<file path="src/rtl/ni_flit_packetizer_if.sv">
// ---------------------------------------------------------------------------
// ni_flit_packetizer_if
//
// Bundles the processor-side message handshake and the router-side flit
// handshake of the NI flit packetizer.
//
// Parameters:
//   PAYLOAD_FLITS  payload flits per packet; sets the proc_data width (6 bits each)
//
// Signals:
//   proc_valid      processor presents a message
//   proc_ready      packetizer can accept a message this cycle
//   proc_dest       destination node address
//   proc_vc         virtual channel requested at the downstream router
//   proc_data       message payload, 6*PAYLOAD_FLITS bits, chunk 0 in the LSBs
//   flit_out        flit toward the router NI input
//   flit_out_valid  flit_out holds a valid flit
//   noc_ready_in    router accepts the flit this cycle
//
// Modports:
//   slave   the packetizer
//   master  the environment (processor plus router)
// ---------------------------------------------------------------------------
interface ni_flit_packetizer_if #(
    parameter int unsigned PAYLOAD_FLITS = 3
);

    logic                         proc_valid;
    logic                         proc_ready;
    logic [1:0]                   proc_dest;
    logic                         proc_vc;
    logic [6*PAYLOAD_FLITS-1:0]   proc_data;
    logic [7:0]                   flit_out;
    logic                         flit_out_valid;
    logic                         noc_ready_in;

    modport slave (
        input  proc_valid,
        output proc_ready,
        input  proc_dest,
        input  proc_vc,
        input  proc_data,
        output flit_out,
        output flit_out_valid,
        input  noc_ready_in
    );

    modport master (
        output proc_valid,
        input  proc_ready,
        output proc_dest,
        output proc_vc,
        output proc_data,
        input  flit_out,
        input  flit_out_valid,
        output noc_ready_in
    );

endinterface

</file>
<file path="src/rtl/ni_flit_packetizer.sv">
// ---------------------------------------------------------------------------
// ni_flit_packetizer
//
// Injection side of the per-node network interface. Accepts one message per
// handshake from the processor and serialises it into a head flit followed by
// PAYLOAD_FLITS-1 body flits and one tail flit, each 8 bits, toward the
// router NI input port.
//
// Flit format: [7:6] type (00 idle, 01 head, 10 body, 11 tail)
//   head      : [5:4] dest, [3:2] NODE_ID, [1] vc, [0] 0
//   body/tail : [5:0] payload chunk, chunk k = proc_data[6k+5:6k], LSB first
//
// Parameters:
//   NODE_ID        this node's address, placed in the head source field
//   PAYLOAD_FLITS  body flits plus tail per packet, legal range 2..8
//
// Ports:
//   clk           system clock, rising edge
//   rst           asynchronous active-low reset
//   bus           ni_flit_packetizer_if.slave (processor and router handshakes)
//   pkt_sent_cnt  [7:0] tail flits transferred, wrapping (only with NI_PKT_CNT_EN)
//
// Optional feature macro: NI_PKT_CNT_EN adds the pkt_sent_cnt output and its
// counter. Without it the block is otherwise identical.
// ---------------------------------------------------------------------------
module ni_flit_packetizer #(
    parameter logic [1:0]  NODE_ID       = 2'b00,
    parameter int unsigned PAYLOAD_FLITS = 3
) (
    input  logic                 clk,
    input  logic                 rst,
    ni_flit_packetizer_if.slave  bus
`ifdef NI_PKT_CNT_EN
    ,
    output logic [7:0]           pkt_sent_cnt
`endif
);

    localparam int unsigned DataW       = 6 * PAYLOAD_FLITS;
    localparam logic [2:0]  LastBodyIdx = 3'(PAYLOAD_FLITS - 2);

    // FSM encoding
    localparam logic [1:0] IDLE = 2'd0;
    localparam logic [1:0] HEAD = 2'd1;
    localparam logic [1:0] BODY = 2'd2;
    localparam logic [1:0] TAIL = 2'd3;

    // Flit type field
    localparam logic [1:0] TypeHead = 2'b01;
    localparam logic [1:0] TypeBody = 2'b10;
    localparam logic [1:0] TypeTail = 2'b11;

    logic [1:0]       state_q, state_d;
    logic [2:0]       idx_q, idx_d;
    logic [1:0]       dest_q, dest_d;
    logic             vc_q, vc_d;
    logic [DataW-1:0] data_q, data_d;

    logic             ready;
    logic             accept;
    logic             flit_valid;
    logic [7:0]       flit;
    logic             xfer;
    logic [5:0]       body_chunk;
    logic [5:0]       tail_chunk;

    // ------------------------------------------------------------------
    // Handshakes
    // ------------------------------------------------------------------
    // proc_ready looks at rst directly so it is low for the whole reset
    // window and rises combinationally as soon as rst deasserts.
    assign ready  = rst && (state_q == IDLE);
    assign accept = bus.proc_valid && ready;
    // noc_ready_in while nothing is presented is simply ignored.
    assign xfer   = flit_valid && bus.noc_ready_in;

    assign bus.proc_ready     = ready;
    assign bus.flit_out       = flit;
    assign bus.flit_out_valid = flit_valid;

    // ------------------------------------------------------------------
    // Payload chunk selection
    // ------------------------------------------------------------------
    always_comb begin
        body_chunk = 6'd0;
        for (int unsigned k = 0; k < PAYLOAD_FLITS - 1; k++) begin
            if (idx_q == k[2:0]) begin
                body_chunk = data_q[6*k +: 6];
            end
        end
    end

    // The tail always carries the last chunk; the index parks at
    // PAYLOAD_FLITS-2 in TAIL and is not used there.
    assign tail_chunk = data_q[DataW-1 -: 6];

    // ------------------------------------------------------------------
    // Flit output, decoded from registered state only, so it holds steady
    // for as long as the router stalls.
    // ------------------------------------------------------------------
    always_comb begin
        flit       = 8'h00;
        flit_valid = 1'b0;
        case (state_q)
            HEAD: begin
                flit       = {TypeHead, dest_q, NODE_ID, vc_q, 1'b0};
                flit_valid = 1'b1;
            end
            BODY: begin
                flit       = {TypeBody, body_chunk};
                flit_valid = 1'b1;
            end
            TAIL: begin
                flit       = {TypeTail, tail_chunk};
                flit_valid = 1'b1;
            end
            default: begin
                flit       = 8'h00;
                flit_valid = 1'b0;
            end
        endcase
    end

    // ------------------------------------------------------------------
    // Next-state logic
    // ------------------------------------------------------------------
    always_comb begin
        state_d = state_q;
        idx_d   = idx_q;
        dest_d  = dest_q;
        vc_d    = vc_q;
        data_d  = data_q;
        case (state_q)
            IDLE: begin
                if (accept) begin
                    // Capture everything; processor inputs are don't-care
                    // for the rest of the packet.
                    dest_d  = bus.proc_dest;
                    vc_d    = bus.proc_vc;
                    data_d  = bus.proc_data;
                    idx_d   = 3'd0;
                    state_d = HEAD;
                end
            end
            HEAD: begin
                if (xfer) begin
                    idx_d   = 3'd0;
                    state_d = BODY;
                end
            end
            BODY: begin
                if (xfer) begin
                    if (idx_q == LastBodyIdx) begin
                        state_d = TAIL;
                    end else begin
                        idx_d = idx_q + 3'd1;
                    end
                end
            end
            TAIL: begin
                if (xfer) begin
                    idx_d   = 3'd0;
                    state_d = IDLE;
                end
            end
            default: begin
                state_d = IDLE;
                idx_d   = 3'd0;
            end
        endcase
    end

    // ------------------------------------------------------------------
    // State registers
    // ------------------------------------------------------------------
    always_ff @(posedge clk or negedge rst) begin
        if (!rst) begin
            state_q <= IDLE;
            idx_q   <= 3'd0;
            dest_q  <= 2'd0;
            vc_q    <= 1'b0;
            data_q  <= '0;
        end else begin
            state_q <= state_d;
            idx_q   <= idx_d;
            dest_q  <= dest_d;
            vc_q    <= vc_d;
            data_q  <= data_d;
        end
    end

`ifdef NI_PKT_CNT_EN
    // ------------------------------------------------------------------
    // Sent-packet counter: one count per tail transfer, wraps at 8 bits.
    // ------------------------------------------------------------------
    logic [7:0] cnt_q, cnt_d;

    always_comb begin
        cnt_d = cnt_q;
        if ((state_q == TAIL) && xfer) begin
            cnt_d = cnt_q + 8'd1;
        end
    end

    always_ff @(posedge clk or negedge rst) begin
        if (!rst) begin
            cnt_q <= 8'd0;
        end else begin
            cnt_q <= cnt_d;
        end
    end

    assign pkt_sent_cnt = cnt_q;
`endif

endmodule

</file>
<file path="src/flat_wrapper.sv">
// flat-port wrapper written by rule: the top's interface ports become plain ports
module ni_flit_packetizer_flat 
#(
    parameter logic [1:0]  NODE_ID       = 2'b00,
    parameter int unsigned PAYLOAD_FLITS = 3
)
  (clk, rst, bus_proc_valid, bus_proc_ready, bus_proc_dest, bus_proc_vc, bus_proc_data, bus_flit_out, bus_flit_out_valid, bus_noc_ready_in);
  ni_flit_packetizer_if #(.PAYLOAD_FLITS(PAYLOAD_FLITS)) bus_i ();
  input  logic clk;
  input  logic rst;
  input wire logic [$bits(bus_i.proc_valid)-1:0] bus_proc_valid;
  output wire logic [$bits(bus_i.proc_ready)-1:0] bus_proc_ready;
  input wire logic [$bits(bus_i.proc_dest)-1:0] bus_proc_dest;
  input wire logic [$bits(bus_i.proc_vc)-1:0] bus_proc_vc;
  input wire logic [$bits(bus_i.proc_data)-1:0] bus_proc_data;
  output wire logic [$bits(bus_i.flit_out)-1:0] bus_flit_out;
  output wire logic [$bits(bus_i.flit_out_valid)-1:0] bus_flit_out_valid;
  input wire logic [$bits(bus_i.noc_ready_in)-1:0] bus_noc_ready_in;
  assign bus_i.proc_valid = bus_proc_valid;
  assign bus_proc_ready = bus_i.proc_ready;
  assign bus_i.proc_dest = bus_proc_dest;
  assign bus_i.proc_vc = bus_proc_vc;
  assign bus_i.proc_data = bus_proc_data;
  assign bus_flit_out = bus_i.flit_out;
  assign bus_flit_out_valid = bus_i.flit_out_valid;
  assign bus_i.noc_ready_in = bus_noc_ready_in;
  ni_flit_packetizer #(.NODE_ID(NODE_ID), .PAYLOAD_FLITS(PAYLOAD_FLITS)) u_core (.clk(clk), .rst(rst), .bus(bus_i));
endmodule
</file>
<file path="config.mk">
export PLATFORM = ihp-sg13g2
export DESIGN_NAME = ni_flit_packetizer_flat
export DESIGN_NICKNAME = d
export VERILOG_FILES = /design/src/rtl/ni_flit_packetizer_if.sv /design/src/rtl/ni_flit_packetizer.sv /design/src/flat_wrapper.sv
export SDC_FILE = /design/constraint.sdc
export NUM_CORES = 1
export LEC_CHECK = 0
export BUFFER_PORTS_ARGS = -buffer_cell sg13g2_buf_2
export CAP_MARGIN = 20
export CORE_MARGIN = 25
export CORE_UTILIZATION = 55
export DETAILED_ROUTE_END_ITERATION = 10
export PLACE_DENSITY = 0.8
export SLEW_MARGIN = 20
export SYNTH_ARGS = -nofsm -noshare
export SYNTH_HDL_FRONTEND = slang
export SYNTH_SLANG_ARGS = --single-unit
</file>
<file path="constraint.sdc">
create_clock -name clk -period 3 [get_ports clk]
set_clock_uncertainty 0.05 [all_clocks]
set_input_delay 0.9 -clock clk [delete_from_list [all_inputs] [get_ports clk]]
set_output_delay 0.9 -clock clk [all_outputs]
set_load 0.01 [all_outputs]
</file>
=== Word-level counts from Yosys, hierarchy flattened ===
Cells that the tools add are included.

* $add $sub $neg: 1
* Multipliers: 0
* Div/mod/pow operators: 0
* Order comparisons: 0
* Equal/unequal tests: 11
* Shifts and indexed selects: 0
* Multiplexer cells: 15
* Bitwise logic cells: 0
* Reductions and logical operators: 10

{| class="wikitable"
|+ Operator list
! kind !! number
|-
| case mux 8 bit (3 select lines) || 1
|-
| two-way mux 3 bit || 4
|-
| two-way mux 6 bit || 2
|-
| != test 2 x 1 -> 1 bit (second input constant) || 6
|-
| two-way mux 2 bit || 5
|-
| case mux 3 bit (3 select lines) || 1
|-
| case mux 2 bit (4 select lines) || 1
|-
| AND reduction 5 bit || 1
|-
| equality test 2 bit (second input constant) || 2
|-
| AND reduction 4 bit || 1
|-
| adder 3 x 1 -> 3 bit (second input constant) || 1
|-
| equality test 3 x 1 -> 1 bit (second input constant) || 1
|-
| logical AND 1 bit || 3
|-
| zero test 3 bit || 1
|-
| OR reduction 3 bit || 1
|-
| equality test 2 x 1 -> 1 bit (second input constant) || 1
|-
| zero test 2 bit || 1
|-
| != test 2 bit (second input constant) || 1
|-
| AND reduction 2 bit || 1
|-
| OR reduction 2 bit || 1
|-
| two-way mux 1 bit || 1
|}

* Flip-flop bits (word level): 26
* Latch bits: 0
* Memory bits (writable): 0
* Bits in read-only memories: 0
* Output and inout bits: 10
* Word-level logic and storage cells: 42
* Memories: 0

=== Longest topological paths before layout ===
Gate-level depths: netlist of the first run.

* Depth after elaboration: 6
* Gate-level depth with buffers: 6
* Mapped depth without buffers: 4

=== Worst setup path before layout of the first run ===
OpenSTA, ideal clock, no wires.

* Path type: input port to output port
* Start point: input rst
* End point: output bus_proc_ready
* Arrival time: 986 ps
* Required time: 2,050 ps
* Slack: 1,064 ps
* Cell stages on the path: 1
* Buffers on the path: 0
* Cells stage by stage: and2_1

* Word-level cells in the longest chain between the ends: 1

{| class="wikitable"
|+ Ends and longest elaborated chain
! item !! line !! text
|-
| from (decl) || flat_wrapper.sv:10 || <nowiki>input logic rst;</nowiki>
|-
| logical AND 1 bit || ni_flit_packetizer.sv:72 || <nowiki>assign ready = rst && (state_q == IDLE);</nowiki>
|-
| to (decl) || flat_wrapper.sv:12 || <nowiki>output wire logic [$bits(bus_i.proc_ready)-1:0] bus_proc_ready;</nowiki>
|}

Every way passes these cells.

=== Final worst setup path of the first run ===
Same ends and word-level chain as after synthesis.

==> results of run 1 <==
## sequential cells by signal (all words and copies together), names as in the netlist
signal          cells
u_core.dest_q       2
u_core.idx_q        3
u_core.vc_q         1
u_core.data_q      18
u_core.state_q      2
## synthesized netlist by cell type, types with 2 or more instances
master           number  area, sq um
sg13g2_inv_1          2         10.9
sg13g2_dfrbpq_1      26         1270
sg13g2_a22oi_1        7         75.9
sg13g2_buf_8          2         47.2
sg13g2_mux2_1        22          399
sg13g2_nor2_2         2         21.8
sg13g2_nand2_1        8         58.1
sg13g2_nand3_1        5         45.4
sg13g2_o21ai_1        4         36.3
sg13g2_a21oi_1        4         36.3
sg13g2_nor2b_1        4         36.3
## cell type report
class	instances	area [sq um]
fill	198	1260
clock buffer	5	45.4
clock inverter	2	10.9
timing repair buffer	43	374
sequential	26	1270
inverter	3	18.1
multi-input combinational	69	880
## logic make-up after synthesis
kind of cell / Yosys count / synth area share, %
simple gates: 29 / 12.5
flops: 26 / 55.7
mux: 23 / 18.3
compound gates: 16 / 7.05
buf+inv: 8 / 5.79
xor+xnor: 1 / 0.635
## power breakdown
group	total, mW	switching (mW)	internal [mW]
Clock	0.102	0.0667	0.0355
Combinational	0.387	0.176	0.211
Sequential	0.764	0.0705	0.694
## worst paths after layout
path / from / endpoint / slack (ns) / cells past startpoint
max in group asynchronous: rst / u_core.data_q[14]$_DFFE_PN0P_ / 1.71 / 2
min in group asynchronous: rst / u_core.state_q[0]$_DFFE_PN0P_ / 0.89 / 1
worst max register to register: u_core.state_q[1]$_DFFE_PN0P_ / u_core.data_q[8]$_DFFE_PN0P_ / 1.43 / 8
worst min-delay path: u_core.data_q[11]$_DFFE_PN0P_ / u_core.data_q[11]$_DFFE_PN0P_ / 0.28 / 1
worst max-delay path: rst / bus_proc_ready / 0.84 / 3
worst min register to register: u_core.data_q[11]$_DFFE_PN0P_ / u_core.data_q[11]$_DFFE_PN0P_ / 0.28 / 1
## metal layers
| metal | GRT usage [%] | up-vias | routed length (um) |
|---|---|---|---|
| Metal5 | 0 | - | 0 |
| Metal4 | 0 | 0 | 86 |
| Metal3 | 7.71 | 9 | 1810 |
| Metal2 | 11.7 | 371 | 2250 |
| Metal1 | - | 473 | - |
## worst max-delay path: stages
cell	delay, ns
sg13g2_buf_2	0.12
sg13g2_and2_1	0.11
sg13g2_buf_2	0.08
==> impl_results.rst, run 1 <==
.. list-table::
   :header-rows: 1

   * - Metric
     - Value
   * - Result of the run
     - finished, final reports clean
   * - Post-CTS Repair Setup Buffers
     - 0
   * - Tap cell count
     - 0
   * - Worst setup path category
     - input pin to output pin
   * - Fraction of final layout cells with drive strength greater than 1
     - 31.1%
   * - Clock root buffer
     - sg13g2_buf_2
   * - Number of library cell types mapped by synthesis
     - 28
   * - Cell area after technology mapping
     - 0.00229 sq mm
   * - Number of max-fanout violations in the final report
     - 0
   * - Detailed Route WL
     - 4150 um
   * - Power density over the cells
     - 482 mW/mm^2
   * - Maximum fanout encountered on the critical timing path
     - 8
   * - Final number of max-transition violations
     - 0
   * - Post-Syn Instances
     - 103
   * - Hold Crit Class
     - register to register
   * - Post-route fraction of the period consumed by the critical path
     - approximately 72%
   * - Number of top-level pins
     - 35
   * - Slew of the pin with the lowest slew margin
     - 0.295 ns
   * - Initial antenna violation count
     - 0
   * - Number of vias in the routed layout
     - 853
   * - Routability congestion estimate from global placement
     - 0.498
   * - Total placed instance area
     - 0.00255 sq mm
   * - DP HPWL
     - 3440 um
   * - First-pass iteration count of the detailed router
     - 4
   * - Final hold slack
     - 0.276 ns
   * - Smallest setup slack after layout
     - between 0.8 and 0.9 ns
   * - Maximum root-to-sink buffer count
     - 2
   * - Max-cap violations
     - 0
   * - Area of the placeable core
     - 0.00386 sq mm
   * - Clock latency on the worst-skew pair
     - approximately 0.20 ns
   * - Total of hold buffers inserted after clock tree synthesis
     - 0
   * - Number of design-rule violations left by the first detailed-router iteration
     - 74
   * - Peak ir drop on the vdd network
     - 0.00268 V
   * - Routed len/inst
     - 28.0 um
   * - Flop and latch count out of synthesis
     - 26
   * - Number of buffers inserted by port buffering
     - 34
   * - Via count of the first global-routing pass
     - 935
   * - Maximum number of pins on one net before global-route repair
     - 9
   * - Achievable frequency
     - 0.463 GHz
   * - Remaining global-route overflow
     - 0
   * - Yosys warns
     - 1
   * - Number of nets in the finished design
     - 173
   * - Vias per inst
     - 5.76
   * - Total negative slack for setup checks
     - 0 ns
   * - Die width
     - ~110 um
   * - Number of antenna cells inserted
     - 0
   * - First-pass GRT wire length
     - 6360 um
   * - CTS Buf Count
     - 5
   * - Mean instance size in the synthesized netlist
     - 22.2 sq um
   * - RSZ-0062 raised after global routing
     - false
   * - Area of the die
     - 0.0131 sq mm
   * - Worst setup SP type
     - input pin
   * - Critical path data required time
     - 2.05 ns
   * - Total global routing track utilization
     - 4.75%
   * - Count of final setup violators
     - 0
   * - Main synth FF type
     - sg13g2_dfrbpq_1
   * - Dpl ws
     - 0.834 ns
   * - TritonCTS clock tree
     - done
   * - Fin util
     - 67.4%
   * - Final hold violation count
     - 0
   * - Vertical die dimension
     - 114 um
   * - Min Clock Period, post-route
     - ~2.2 ns
   * - P_leak
     - between 90 and 100 nW
   * - Commonest cells after routing, fill and taps aside
     - sg13g2_buf_2, sg13g2_dfrbpq_1, sg13g2_mux2_1, sg13g2_buf_1, sg13g2_nand2_1
   * - Post-cts gate resize count
     - 0
   * - Std-Cell Rows
     - 16
   * - Post-synthesis sequential area ratio
     - 55.7%
   * - Number of clock sinks
     - 26
   * - Post-layout total power
     - 1.25 mW
   * - Design area
     - 0.00260 sq mm
   * - Clock-pin slew on the worst setup and hold paths
     - around 0.060 ns
   * - Syn Nets
     - 128
   * - Remaining number of nets flagged by the antenna check after routing
     - 0
   * - Final cell count without fillers
     - roughly 150
   * - Worst EP arrival
     - 1.21 ns
   * - Endpoint type of the worst setup path
     - output pin
   * - Area added between synthesis and finish
     - 13.8%
   * - Initial Utilization
     - approximately 60%
   * - Worst rel slew slack
     - approximately 88%
   * - Number of placed instances with taps included
     - 141
   * - Leading cell type in the layout, fill and taps excluded
     - sg13g2_buf_2
   * - DRC violations left
     - 0
   * - H-tree levels
     - 2
No activity file was read; power rests on OpenSTA's default activity.
==> inputs of run 2 (changes only) <==
CORE_UTILIZATION = 53   (was 55)
PLACE_DENSITY = 0.77   (was 0.8)
clock period = 2.2 ns   (was 3 ns; I/O delays follow)
==> run 2 against run 1 <==
Worst setup slack worse by 0.58 ns. Total power grew 36%. Wire length increased by 0.65%. Cell count is 0.68% lower. Register-to-register slack worse by 0.64 ns. Cell area down 0.28%. Sequential power grew 37%. Critical path depth grew 3. Highest routed layer unchanged. Worst hold slack hardly changed. First-iteration DRC count increased by 19%.
==> impl_results.rst, run 2 (synthesized netlist as in run 1, its figures left out) <==
.. list-table::
   :header-rows: 1

   * - Metric
     - Value
   * - Result of the run
     - finished, final reports clean (unchanged)
   * - Register bank with the most flops
     - u_core.data_q (unchanged)
   * - Post-route fraction of the period consumed by the critical path
     - between 80% and 90%
   * - Tap cell count
     - 0 (unchanged)
   * - Design area
     - 0.00259 sq mm (was 0.00260 sq mm)
   * - Count of buffering cells on the critical path with inverters included
     - 2 (unchanged)
   * - TritonCTS clock tree
     - done (unchanged)
   * - Post-layout total power
     - 1.70 mW (was 1.25 mW)
   * - Area of the die
     - 0.0134 sq mm (was 0.0131 sq mm)
   * - Commonest cells after routing, fill and taps aside
     - sg13g2_buf_2, sg13g2_dfrbpq_1, sg13g2_mux2_1, sg13g2_nand2_1, sg13g2_buf_1 (was sg13g2_buf_2, sg13g2_dfrbpq_1, sg13g2_mux2_1, sg13g2_buf_1, sg13g2_nand2_1)
   * - Die width
     - 116 um (was 114 um)
   * - Number of buffers inserted by port buffering
     - 34 (unchanged)
   * - Detailed Route WL
     - 4170 um (was 4150 um)
   * - Number of placed instances with taps included
     - 140 (was 141)
   * - Regs by FF count
     - u_core.data_q x18, u_core.idx_q x3 (unchanged)
   * - Final number of max-transition violations
     - 0 (unchanged)
   * - Wl on Metal2
     - 2240 um (was 2250 um)
   * - Number of top-level pins
     - 35 (unchanged)
   * - Number of nets in the finished design
     - 172 (was 173)
   * - Maximum fanout encountered on the critical timing path
     - 7 (was 8)
   * - Number of antenna cells inserted
     - 0 (unchanged)
   * - Max-cap violations
     - 0 (unchanged)
   * - Routed len/inst
     - 28.4 um (was 28.0 um)
   * - Maximum number of pins on one net before global-route repair
     - 9 (unchanged)
   * - Hold Path Cell Cnt
     - 1 (unchanged)
   * - DP HPWL
     - 3500 um (was 3440 um)
   * - Final hold violation count
     - 0 (unchanged)
   * - Largest stage delay on the critical path
     - 0.25 ns (was 0.12 ns)
   * - Number of max-fanout violations in the final report
     - 0 (unchanged)
   * - Hold Crit Class
     - register to register (unchanged)
   * - Area of the placeable core
     - 0.00392 sq mm (was 0.00386 sq mm)
   * - Amount of wire on Metal3 after detailed routing
     - 1920 um (was 1810 um)
   * - H-tree levels
     - 2 (unchanged)
   * - Amount of wire on Metal4 after detailed routing
     - 16 um (was 86 um)
   * - Fraction of final layout cells with drive strength greater than 1
     - 31.3% (was 31.1%)
   * - First-pass GRT wire length
     - 6550 um (was 6360 um)
   * - Maximum root-to-sink buffer count
     - 2 (unchanged)
   * - Endpoint of the worst hold-timing path
     - u_core.vc_q$_DFFE_PN0P_ (was u_core.data_q[11]$_DFFE_PN0P_)
   * - Vias per inst
     - 5.76 (about the same)
   * - R2r endpoint
     - u_core.data_q[14]$_DFFE_PN0P_ (was u_core.data_q[8]$_DFFE_PN0P_)
   * - Total of hold buffers inserted after clock tree synthesis
     - 0 (unchanged)
   * - CTS Buf Count
     - 5 (unchanged)
   * - Critical register-to-register path startpoint
     - u_core.state_q[1]$_DFFE_PN0P_ (unchanged)
   * - Dpl ws
     - 0.466 ns (was 0.834 ns)
   * - Slew of the pin with the lowest slew margin
     - 0.340 ns (was 0.295 ns)
   * - Initial Utilization
     - 58.3% (was 59.2%)
   * - Worst EP arrival
     - 1.23 ns (was 1.21 ns)
   * - CP max stage cell
     - sg13g2_and3_1 (was sg13g2_buf_2)
   * - P_leak
     - 97.2 nW (was 91.8 nW)
   * - Final cell count without fillers
     - 147 (was 148)
   * - Post-cts gate resize count
     - 0 (unchanged)
   * - Achievable frequency
     - 0.515 GHz
   * - Worst setup SP type
     - register (was input pin)
   * - Initial antenna violation count
     - 0 (unchanged)
   * - Total placed instance area
     - 0.00254 sq mm (was 0.00255 sq mm)
   * - Ordered cell list for the critical path
     - buf_1 > nor2b_2 > and3_1 > a22oi_1 > o21ai_1 > buf_2 (was buf_2 > and2_1 > buf_2)
   * - Clock latency on the worst-skew pair
     - 0.20 ns (about the same)
   * - Count of final setup violators
     - 0 (unchanged)
   * - Std-Cell Rows
     - 16 (unchanged)
   * - First-pass iteration count of the detailed router
     - 4 (unchanged)
   * - RSZ-0062 raised after global routing
     - false (unchanged)
   * - Number of vias in the routed layout
     - 846 (was 853)
   * - Max reg flops
     - 18 (unchanged)
   * - Clock root buffer
     - sg13g2_buf_2 (unchanged)
   * - Via count of the first global-routing pass
     - 977 (was 935)
   * - Worst rel slew slack
     - 86.4% (was 88.2%)
   * - Leading cell type in the layout, fill and taps excluded
     - sg13g2_buf_2 (unchanged)
   * - Vertical die dimension
     - 116 um (was 114 um)
   * - Worst setup path category
     - register to output pin (was input pin to output pin)
   * - Number of design-rule violations left by the first detailed-router iteration
     - 88 (was 74)
   * - Min Clock Period, post-route
     - 1.94 ns
   * - Endpoint type of the worst setup path
     - output pin (unchanged)
   * - Peak ir drop on the vdd network
     - 0.00367 V (was 0.00268 V)
   * - Post-CTS Repair Setup Buffers
     - 0 (unchanged)
   * - Smallest setup slack after layout
     - 0.259 ns (was 0.842 ns)
   * - Hold Startpoint
     - u_core.vc_q$_DFFE_PN0P_ (was u_core.data_q[11]$_DFFE_PN0P_)
   * - Total negative slack for setup checks
     - 0 ns (unchanged)
   * - Clock-pin slew on the worst setup and hold paths
     - 0.06 ns (about the same)
   * - Logic depth of the worst register-to-register path
     - 6 (was 8)
   * - Total global routing track utilization
     - 4.53% (was 4.75%)
   * - Critical path data required time
     - 1.49 ns (was 2.05 ns)
   * - Flop-to-flop setup slack
     - 0.79 ns (was 1.43 ns)
   * - Power density over the cells
     - 656 mW/mm^2 (was 482 mW/mm^2)
   * - Remaining number of nets flagged by the antenna check after routing
     - 0 (unchanged)
   * - DRC violations left
     - 0 (unchanged)
   * - Number of clock sinks
     - 26 (unchanged)
   * - Routability congestion estimate from global placement
     - 0.506 (was 0.498)
   * - Remaining global-route overflow
     - 0 (unchanged)
   * - Area added between synthesis and finish
     - 13.5% (was 13.8%)
   * - CP delay by family, top
     - simple AND/OR/NAND/NOR gates (was buffers and inverters)
==> run 2: cell count changes in the layout (fill, tap and decap cells not counted) <==
| cell | change |
|---|---|
| sg13g2_buf_1 | -1 |
==> run 2: where the power goes <==
part	total (mW)	switching, mW	internal, mW
clock network	0.137	0.0886	0.0483
logic	0.517	0.232	0.285
registers	1.05	0.100	0.947
==> run 2: per-stage QoR <==
step	hold WS, ns	utilization [%]
final	0.276	66.2
after floorplan	0.247	-
after CTS	0.280	66.2
after global placement	0.258	64.8
after detailed placement	0.261	64.8
after global routing	0.285	66.2
==> run 2: worst reg2reg max path: stages, from the launching register on <==
cell             delay, ns
sg13g2_dfrbpq_1       0.26
sg13g2_buf_1          0.19
sg13g2_nor2_2         0.12
sg13g2_inv_2          0.05
sg13g2_nor2_2         0.17
sg13g2_buf_1          0.26
sg13g2_mux2_1         0.21
==> run 2: how the worst max path moves through the flow <==
stage | cells past startpoint | startpoint | endpoint | slack [ns]
after CTS | 5 | u_core.state_q[0]$_DFFE_PN0P_ | bus_flit_out[1] | 0.24
after global routing | 5 | u_core.state_q[0]$_DFFE_PN0P_ | bus_flit_out[1] | 0.11
after floorplan | 5 | u_core.state_q[0]$_DFFE_PN0P_ | bus_flit_out[1] | 0.69
after global placement | 5 | u_core.state_q[0]$_DFFE_PN0P_ | bus_flit_out[4] | 0.49
final | 6 | u_core.state_q[0]$_DFFE_PN0P_ | bus_flit_out[4] | 0.26
after detailed placement | 5 | u_core.state_q[0]$_DFFE_PN0P_ | bus_flit_out[1] | 0.47
==> run 2: layer usage <==
layer | up-vias | track usage (%) | part of all wire [%]
Metal5 | - | 0 | 0
Metal4 | 0 | 0 | 0.38
Metal3 | 4 | 7.72 | 46
Metal2 | 368 | 10.7 | 54
Metal1 | 474 | - | -
==> run 2: area by class of cell <==
type                       instances  area (sq um)
clock buffer                       5          45.4
multi-input combinational         69           880
clock inverter                     2          10.9
sequential                        26          1270
timing repair buffer              42           367
fill                             194          1320
inverter                           3          18.1
